--- config.mk ---
export PLATFORM = asap7
export DESIGN_NAME = regfile_wr_arbiter
export DESIGN_NICKNAME = d
export VERILOG_FILES = /design/src/rtl/regfile_wr_arbiter.sv
export SDC_FILE = /design/constraint.sdc
export NUM_CORES = 1
export LEC_CHECK = 0
export ABC_AREA = 1
export BUFFER_PORTS_ARGS = -buffer_cell BUFx2_ASAP7_75t_R
export CAP_MARGIN = 20
export CORE_AREA = 0.5 0.5 8.8 9
export CORNER = TC
export DETAILED_ROUTE_END_ITERATION = 10
export DIE_AREA = 0 0 9.3 9.5
export PLACE_DENSITY = 0.7
export SYNTH_ARGS = -nofsm -noshare
export SYNTH_HDL_FRONTEND = slang
export SYNTH_SLANG_ARGS = --single-unit
--- constraint.sdc ---
# times in ps, capacitances in fF
create_clock -name Clk -period 310 [get_ports Clk]
set_input_delay 15.5 -clock Clk [delete_from_list [all_inputs] [get_ports Clk]]
set_output_delay 15.5 -clock Clk [all_outputs]
set_load 5 [all_outputs]
--- src/rtl/regfile_wr_arbiter.sv ---
// Single write-port controller for the register file: round-robin arbitration
// between ALU (A) and load (B) writebacks, plus a command-driven clear sweep.
module regfile_wr_arbiter #(
    parameter int W = 8,
    parameter int D = 4
) (
    input  logic         Clk,
    input  logic         Reset,
    input  logic         ReqA_valid,
    input  logic [D-1:0] ReqA_addr,
    input  logic [W-1:0] ReqA_data,
    input  logic         ReqA_zero,
    input  logic         ReqA_done,
    output logic         ReqA_ready,
    input  logic         ReqB_valid,
    input  logic [D-1:0] ReqB_addr,
    input  logic [W-1:0] ReqB_data,
    input  logic         ReqB_zero,
    input  logic         ReqB_done,
    output logic         ReqB_ready,
    input  logic         ClearStart,
    output logic         Busy,
    output logic         WrEn,
    output logic [D-1:0] WrAddr,
    output logic [W-1:0] WrData,
    output logic         WrZero,
    output logic         WrDone,
    output logic [7:0]   StallCnt
);
    typedef enum logic {ST_ARB = 1'b0, ST_CLEAR = 1'b1} state_t;

    localparam logic         PRIO_A   = 1'b0;
    localparam logic         PRIO_B   = 1'b1;
    localparam logic [D-1:0] CNT_LAST = {D{1'b1}};
    localparam logic [D-1:0] CNT_ONE  = {{(D-1){1'b0}}, 1'b1};

    state_t       state_r, state_s;
    logic [D-1:0] cnt_r, cnt_s;
    logic         prio_r, prio_s;
    logic         ready_a_s, ready_b_s, grant_a_s, grant_b_s, stall_s;
    logic         busy_r;
    logic         wr_en_r, wr_en_s;
    logic [D-1:0] wr_addr_r, wr_addr_s;
    logic [W-1:0] wr_data_r, wr_data_s;
    logic         wr_zero_r, wr_zero_s;
    logic         wr_done_r, wr_done_s;
    logic [7:0]   stall_cnt_r, stall_cnt_s;

    // Handshake readiness; held low while reset is asserted or a clear is pending/running.
    always_comb begin
        ready_a_s = 1'b0;
        ready_b_s = 1'b0;
        if (Reset && (state_r == ST_ARB) && !ClearStart) begin
            ready_a_s = !ReqB_valid || (prio_r == PRIO_A);
            ready_b_s = !ReqA_valid || (prio_r == PRIO_B);
        end else begin
            ready_a_s = 1'b0;
            ready_b_s = 1'b0;
        end
    end

    assign grant_a_s = ReqA_valid && ready_a_s;
    assign grant_b_s = ReqB_valid && ready_b_s;
    assign stall_s   = (ReqA_valid && !ready_a_s) || (ReqB_valid && !ready_b_s);

    // Next-state, priority pointer and write-port payload selection.
    always_comb begin
        state_s   = state_r;
        cnt_s     = cnt_r;
        prio_s    = prio_r;
        wr_en_s   = 1'b0;
        wr_addr_s = wr_addr_r;
        wr_data_s = wr_data_r;
        wr_zero_s = wr_zero_r;
        wr_done_s = wr_done_r;
        case (state_r)
            ST_ARB: begin
                if (ClearStart) begin
                    state_s = ST_CLEAR;
                    cnt_s   = {D{1'b0}};
                end else if (grant_a_s) begin
                    wr_en_s   = 1'b1;
                    wr_addr_s = ReqA_addr;
                    wr_data_s = ReqA_data;
                    wr_zero_s = ReqA_zero;
                    wr_done_s = ReqA_done;
                    prio_s    = PRIO_B;
                end else if (grant_b_s) begin
                    wr_en_s   = 1'b1;
                    wr_addr_s = ReqB_addr;
                    wr_data_s = ReqB_data;
                    wr_zero_s = ReqB_zero;
                    wr_done_s = ReqB_done;
                    prio_s    = PRIO_A;
                end else begin
                    state_s = ST_ARB;
                end
            end
            ST_CLEAR: begin
                wr_en_s   = 1'b1;
                wr_addr_s = cnt_r;
                wr_data_s = {W{1'b0}};
                wr_zero_s = 1'b0;
                wr_done_s = 1'b0;
                cnt_s     = cnt_r + CNT_ONE;
                if (cnt_r == CNT_LAST) begin
                    state_s = ST_ARB;
                end else begin
                    state_s = ST_CLEAR;
                end
            end
            default: begin
                state_s = ST_ARB;
                cnt_s   = {D{1'b0}};
            end
        endcase
    end

    // Saturating stall counter increment.
    always_comb begin
        stall_cnt_s = stall_cnt_r;
        if (stall_s && (stall_cnt_r != 8'hFF)) begin
            stall_cnt_s = stall_cnt_r + 8'd1;
        end else begin
            stall_cnt_s = stall_cnt_r;
        end
    end

    // State and registered write-port outputs.
    always_ff @(posedge Clk or negedge Reset) begin
        if (!Reset) begin
            state_r     <= ST_ARB;
            cnt_r       <= {D{1'b0}};
            prio_r      <= PRIO_A;
            busy_r      <= 1'b0;
            wr_en_r     <= 1'b0;
            wr_addr_r   <= {D{1'b0}};
            wr_data_r   <= {W{1'b0}};
            wr_zero_r   <= 1'b0;
            wr_done_r   <= 1'b0;
            stall_cnt_r <= 8'd0;
        end else begin
            state_r     <= state_s;
            cnt_r       <= cnt_s;
            prio_r      <= prio_s;
            busy_r      <= (state_s == ST_CLEAR);
            wr_en_r     <= wr_en_s;
            wr_addr_r   <= wr_addr_s;
            wr_data_r   <= wr_data_s;
            wr_zero_r   <= wr_zero_s;
            wr_done_r   <= wr_done_s;
            stall_cnt_r <= stall_cnt_s;
        end
    end

    assign ReqA_ready = ready_a_s;
    assign ReqB_ready = ready_b_s;
    assign Busy       = busy_r;
    assign WrEn       = wr_en_r;
    assign WrAddr     = wr_addr_r;
    assign WrData     = wr_data_r;
    assign WrZero     = wr_zero_r;
    assign WrDone     = wr_done_r;
    assign StallCnt   = stall_cnt_r;
endmodule

==> metrics.md, run 1 <==
| Metric | Value |
|---|---|
| Startpoint types | flop |
| Static Leak | between 20 and 30 nW |
| FF+latch count, synth | 29 |
| Slew margin rel. | ~73% |
| Area leader, netlist | DFFASRHQNx1 |
| Vias per inst | roughly 5.3 |
| Top cell type's share of synthesized area | between 40% and 50% |
| Sink Count | 29 |
| Post-CTS sizing | 0 |
| 1st-pass router iterations | 4 |
| Crit Path Category | reg2reg |
| Pwr dens | around 14000 mW/mm2 |
| Total gr overflow | 0 |
| Post-Synthesis Cells | roughly 190 |
| Most common cell in the netlist | OAI21x1 |
| Vias in the first global route | roughly 2100 |
| Clk slew on worst S/H paths | 29 ps |
| Crit path max fanout | 15 |
| Hold EP | WrZero |
| Final core utilization | a little over half |
| DRC violations left | 0 |
| Number of DRC markers in iteration 0 | 35 |
| Rows | 31 |
| Worst path arrival time | 304 ps |
| Final worst-path cycle share | 87.4% |
| Cts hold-fix bufs | 40 |
| Fmax | 3690 MHz |
| Largest net degree at the start of global routing | 16 |
| Initial core utilization | just under 40% |
| Final setup TNS | 0 ps |
| RD Place Congestion | 0.530 |
| First-pass GRT wire length | between 800 and 900 um |
| YS warnings | 1 |
| Routed wire per std cell | 1.33 um |
| Hold_sp | ReqB_zero |
| Final setup viols | 0 |
| FF-to-FF Start | Busy |
| Detailed Place HPWL | 377 um |
| Worst skew pair latency | about 50 ps |
| Final hold vios | 0 |
| Share of layout cells above drive strength 1 | 41.0% |
| Final Max Tran Viols | 0 |
| Total Nets Final | between 300 and 400 |
| Synth Flop Type | DFFASRHQNx1 |
| WL M3 | ~260 um |
| Number of diodes | 0 |
| Num CTS Buffers | 5 |
| Total track usage | a little under 8% |
| Status | complete, no violations |
| Fin crit period | 271 ps |
| Worst IR drop on VDD | about 0.0025 V |
| WP data required | 343 ps |
| Area of the mapped netlist | 26.5 um2 |
| Synth unique cells | 22 |
| PortBufs | 58 |
| Reg2reg end | WrData[3] |
| Post-synth ARST share | 100% |
| Min-delay worst type | in2reg |
| WL M2 | between 150 and 200 um |
| Width of the die | approximately 9.3 um |
| Root Buffer | BUFx2 |
| Post-CTS Setup Inserts | 0 |
| Die Height | between 9 and 10 um |
| Reg2reg path depth | 6 |
| DR vias | roughly 2100 |
| Max-Cap Viols | 0 |
| Final Skew | around 4.6 ps |
| Synth top area cells | DFFASRHQNx1, OAI21x1, NOR2x1 |
| Flop2flop setup slack | between 30 and 40 ps |
| Setup repair after global routing missed its margin | false |
| Hold path cells | 4 |
| Sequential element share of the synthesized area | approximately two fifths |
| Die area | ~88 um2 |
| Leading cell types by count after synthesis | OAI21x1, INVx1, DFFASRHQNx1, NOR2x1, NAND2x1 |
| Avg Inst Size Synth | about 0.14 um2 |
| Post-DRT Antenna Nets | 0 |
| Htree depth | 2 |
| Core footprint | about 69 um2 |
| Worst slew pin tran | about 86 ps |
| Area grow syn2layout | 41.0% |
| TritonCTS clock tree | built |
| Top Ports | a little under 60 |
| Routed WL | 516 um |
| Clock Tree Buf Depth | 2 |
| CP Capture Type | flop |
| WL M4 | 45 um |
## area by class of cell
type / instances / area [um2]
fill: 408 / 31.3
multi-input combinational: 118 / 13.1
clock buffer: 7 / 0.612
tie: 29 / 1.27
sequential: 29 / 11.0
tap: 62 / 1.81
inverter: 36 / 1.66
timing repair buffer: 108 / 7.96
## flip-flops by register name, indices dropped and copies added (netlist names)
name,cells
Busy,1
StallCnt,8
WrAddr,4
WrData,8
WrDone,1
WrEn,1
WrZero,1
cnt_r,4
prio_r,1
## worst max path at each step
stage / startpoint / to / slack (ps) / depth (start not counted)
global route: Busy / WrData[2] / 30 / 7
finish: Busy / WrData[3] / 39 / 6
floorplan: Busy / WrData[1] / 59 / 7
global placement: Busy / StallCnt[6] / 59 / 7
detailed placement: Busy / StallCnt[6] / 55 / 7
CTS: Busy / WrData[3] / 42 / 6
## cells by family (layout without fill, tap and decap cells)
kind of cell           after synthesis  count (layout)  synth area share [%]
XOR/XNOR                             7               7                  4.23
other                                1              29                 0.165
AND/OR/NAND/NOR                     56              56                  21.4
flip-flops                          29              29                  41.4
buffers and inverters               41             151                  9.01
AO/OA/AOI/OAI                       55              55                  23.7
## cell usage in the layout, fill, tap and decap left out
cell type / count
AND2x2: 1
AO21x1: 3
AOI21x1: 7
BUFx2: 108
BUFx3: 6
BUFx8: 1
DFFASRHQNx1: 29
INVx1: 33
INVx2: 2
INVx5: 1
NAND2x1: 13
NAND3x1: 2
NAND3x2: 1
NOR2x1: 29
NOR2x2: 5
NOR3x1: 2
OA21x2: 2
OAI21x1: 43
OR3x1: 3
TIEHIx1: 29
XNOR2x2: 1
XOR2x2: 6
## critical path: stages (launching register included)
cell,delay (ps)
DFFASRHQNx1,89
NAND3x2,43
NOR2x2,21
NOR2x2,42
NAND2x1,22
OAI21x1,11
BUFx2,19
## power by group
group          switching, mW  internal (mW)
logic                  0.165          0.113
clock network         0.0366         0.0303
registers             0.0330          0.144
## through the flow
stage	setup WS (ps)	cells	area [um2]	hold WS (ps)	power (mW)
2_1_floorplan	59.3	217	27.8	-5.66	0.392
3_3_place_gp	59.1	338	33.6	31.9	0.440
3_5_place_dp	55.1	338	33.6	32.1	0.442
4_1_cts	42.2	385	37.1	0.771	0.524
5_1_grt	29.8	389	37.4	0.162	0.542
6_report	38.9	389	37.4	1.16	0.522
## layer usage
| layer | share of wire [%] | vias to the layer above | track usage, % |
|---|---|---|---|
| M7 | 0 | - | 0 |
| M6 | 0 | 0 | 0 |
| M5 | 4.7 | 0 | 2.84 |
| M4 | 8.7 | 30 | 3.27 |
| M3 | 50 | 113 | 16.0 |
| M2 | 37 | 1093 | 16.3 |
| M1 | - | 832 | - |
Note: power is estimated with default switching activity, not from simulation.
==> run 2, diff against run 1 <==
==> config.mk (replaced) <==
export PLATFORM = asap7
export DESIGN_NAME = regfile_wr_arbiter
export DESIGN_NICKNAME = d
export VERILOG_FILES = /design/src/rtl/regfile_wr_arbiter.sv
export SDC_FILE = /design/constraint.sdc
export NUM_CORES = 1
export LEC_CHECK = 0
export BUFFER_PORTS_ARGS = -buffer_cell BUFx2_ASAP7_75t_R
export CAP_MARGIN = 20
export CORE_AREA = 0.5 0.5 8.4 8.6
export CORNER = TC
export DETAILED_ROUTE_END_ITERATION = 10
export DIE_AREA = 0 0 8.9 9.1
export PLACE_DENSITY = 0.71
export SYNTH_ARGS = -nofsm -noshare
export SYNTH_HDL_FRONTEND = slang
export SYNTH_SLANG_ARGS = --single-unit
==> run 2 against run 1 <==
  * Critical path depth fell by 2
  * Synthesized cell count fell by 3.7%
  * Sequential power rose by 8%
  * Critical endpoint is now ReqA_ready
  * Largest cell class is now registers
  * Largest power group unchanged
==> metrics.md, run 2 <==
| Metric | Value |
|---|---|
| Most common cell in the netlist | INVx1 |
| Min-delay worst type | in2reg |
| Die Height | slightly above 9 um |
| Vias per inst | about 5.7 |
| Post-CTS Setup Inserts | 0 |
| Placed cells | ~320 |
| Bufs and invs on worst path | 2 |
| Most common cell after layout, fill and taps aside | BUFx2 |
| Worst IR drop on VDD | 0.00286 V |
| Crit Path Category | reg2out |
| Vias in the first global route | between 1500 and 2000 |
| Design area | between 30 and 40 um2 |
| Routed wire per std cell | approximately 1.4 um |
| WP data required | approximately 300 ps |
| Worst slew pin tran | roughly 110 ps |
| First-pass GRT wire length | 783 um |
| Max-Cap Viols | 0 |
| Area of the mapped netlist | between 20 and 25 um2 |
| Width of the die | just under 9 um |
| Fillers | approximately 340 |
| Fin crit period | 282 ps |
| Post-DRT Antenna Nets | 0 |
| Global-route M4 utilization | between 3 and 4% |
| Detailed Place HPWL | between 300 and 400 um |
| Sequential element share of the synthesized area | 45.3% |
| CP Capture Type | output port |
| DR vias | roughly 1900 |
| Worst-path cell chain | AND3x2 -> BUFx3 -> OA21x2 -> BUFx2 |
| RD Place Congestion | 0.538 |
| Area grow syn2layout | 33.0% |
| Clk slew on worst S/H paths | 29 ps |
| Crit path max fanout | 11 |
| Synth Flop Type | DFFASRHQNx1 |
| Final worst-path cycle share | between 90% and 100% |
| Number of diodes | 0 |
| Routed WL | 471 um |
| Status | complete, no violations |
| Post-Synthesis Cells | 182 |
| Worst path arrival time | about 270 ps |
| Final Skew | about 3.6 ps |
| Power after layout | between 0.5 and 0.6 mW |
| TritonCTS clock tree | built |
| GR peak layer | M2 |
| Total Nets Final | between 300 and 400 |
| Root Buffer | BUFx2 |
| DRC violations left | 0 |
| Delay-heaviest family, CP | flip-flops |
| Post-route non-filler standard cell count | between 300 and 400 |
| Initial core utilization | 39.5% |
| YS warnings | 1 |
| Area leader, netlist | DFFASRHQNx1 |
| Top cell type's share of synthesized area | 45.3% |
| Clock Tree Buf Depth | 2 |
| Setup repair after global routing missed its margin | false |
| Synth top area cells | DFFASRHQNx1, AO21x1, AND3x1 |
| Total gr overflow | 0 |
| Final hold vios | 0 |
| Number of DRC markers in iteration 0 | 20 |
| Static Leak | between 20 and 25 nW |
| Synth unique cells | 26 |
| Pwr dens | 16300 mW/mm2 |
| Total track usage | around 7.9% |
| GR M2 Demand/Resource | 15.9% |
| 1st-pass router iterations | 3 |
| Largest net degree at the start of global routing | 22 |
| Die area | just over 80 um2 |
| Final setup TNS | 0 ps |
| FF+latch count, synth | 29 |
| Final setup viols | 0 |
| Final Max Tran Viols | 0 |
| GR Util M3 | about 16% |
| Slowest CP cell | DFFASRHQNx1 |
| Core footprint | ~60 um2 |
| Sink Count | 29 |
| Htree depth | 2 |
| Most frequent cells in the layout | BUFx2, INVx1, DFFASRHQNx1, TIEHIx1, AO21x1 |
| Leading cell types by count after synthesis | INVx1, DFFASRHQNx1, AO21x1 |
| Rows | 29 |
| Fmax | about 3500 MHz |
| Share of layout cells above drive strength 1 | between 30 and 40% |
| Post-place instance area | between 30 and 40 um2 |
| Top Ports | approximately 60 |
| Worst path max stage delay | around 77 ps |
| Num CTS Buffers | 5 |
| PortBufs | 58 |
| Worst skew pair latency | between 40 and 50 ps |
| Post-synth ARST share | 100% |
| Avg Inst Size Synth | 0.133 um2 |
| Startpoint types | flop |
| Slew margin rel. | between 60% and 70% |
[run 2: timing repair]
action                     CTS  global route
hold endpoints to repair    16             1
setup endpoints to repair    0             0
resized for setup            0             0
hold buffers                 8             1
[run 2: cell type report]
| class | instances | area [um2] | share of cell area, % |
|---|---|---|---|
| flip-flops and latches | 29 | 11.0 | 34.1 |
| multi-input cells | 111 | 10.8 | 33.6 |
| repair buffers | 70 | 5.15 | 16.0 |
| well taps | 58 | 1.69 | 5.24 |
| inverters | 31 | 1.39 | 4.29 |
| tie cells | 29 | 1.27 | 3.93 |
| clock buffers | 8 | 0.919 | 2.85 |
[run 2: cell families after synthesis]
kind of cell,synth area share [%]
buffers and inverters,9.74
AO/OA/AOI/OAI,23.7
flip-flops,45.3
other,0.180
XOR/XNOR,1.44
AND/OR/NAND/NOR,19.6
[run 2: stage by stage]
stage / setup slack, ps / util (%) / hold WS, ps
2_1_floorplan: 75.9 / - / -5.66
3_3_place_gp: 56.4 / 50.0 / 24.2
3_5_place_dp: 49.6 / 50.0 / 23.9
4_1_cts: 25.9 / 52.5 / 0.570
5_1_grt: 18.5 / 52.6 / 0.0313
6_report: 28.2 / 52.6 / 2.05
[run 2: metal layers]
| layer | share of wire [%] | vias to the layer above | routed length [um] |
|---|---|---|---|
| M1 | - | 763 | - |
| M2 | 35 | 1023 | 166 |
| M3 | 49 | 109 | 231 |
| M4 | 10 | 36 | 48 |
| M5 | 5.1 | 0 | 24 |
| M6 | 0 | 0 | 0 |
| M7 | 0 | - | 0 |
[run 2: final timing paths]
| kind | to | slack (ps) | depth (start not counted) | from |
|---|---|---|---|---|
| setup / recovery | ReqA_ready | 28 | 4 | Busy |
| setup reg to reg | WrData[6] | 46 | 4 | prio_r |
| hold / removal | WrData[5] | 2 | 3 | ReqB_data[5] |
| hold reg to reg | StallCnt[3] | 57 | 1 | StallCnt[3] |
| max in group asynchronous | StallCnt[6] | 272 | 4 | Reset |
| min in group asynchronous | WrData[5] | 16 | 4 | Reset |
[run 2: tightest hold or removal path: stages]
cell    delay, ps
BUFx2          15
AO21x1         19
AO21x1         20
[run 2: power by group]
| part | leakage, nW | switching, mW | internal (mW) |
|---|---|---|---|
| Clock | 1.13 | 0.0380 | 0.0512 |
| Combinational | 17.3 | 0.141 | 0.105 |
| Sequential | 4.87 | 0.0415 | 0.149 |
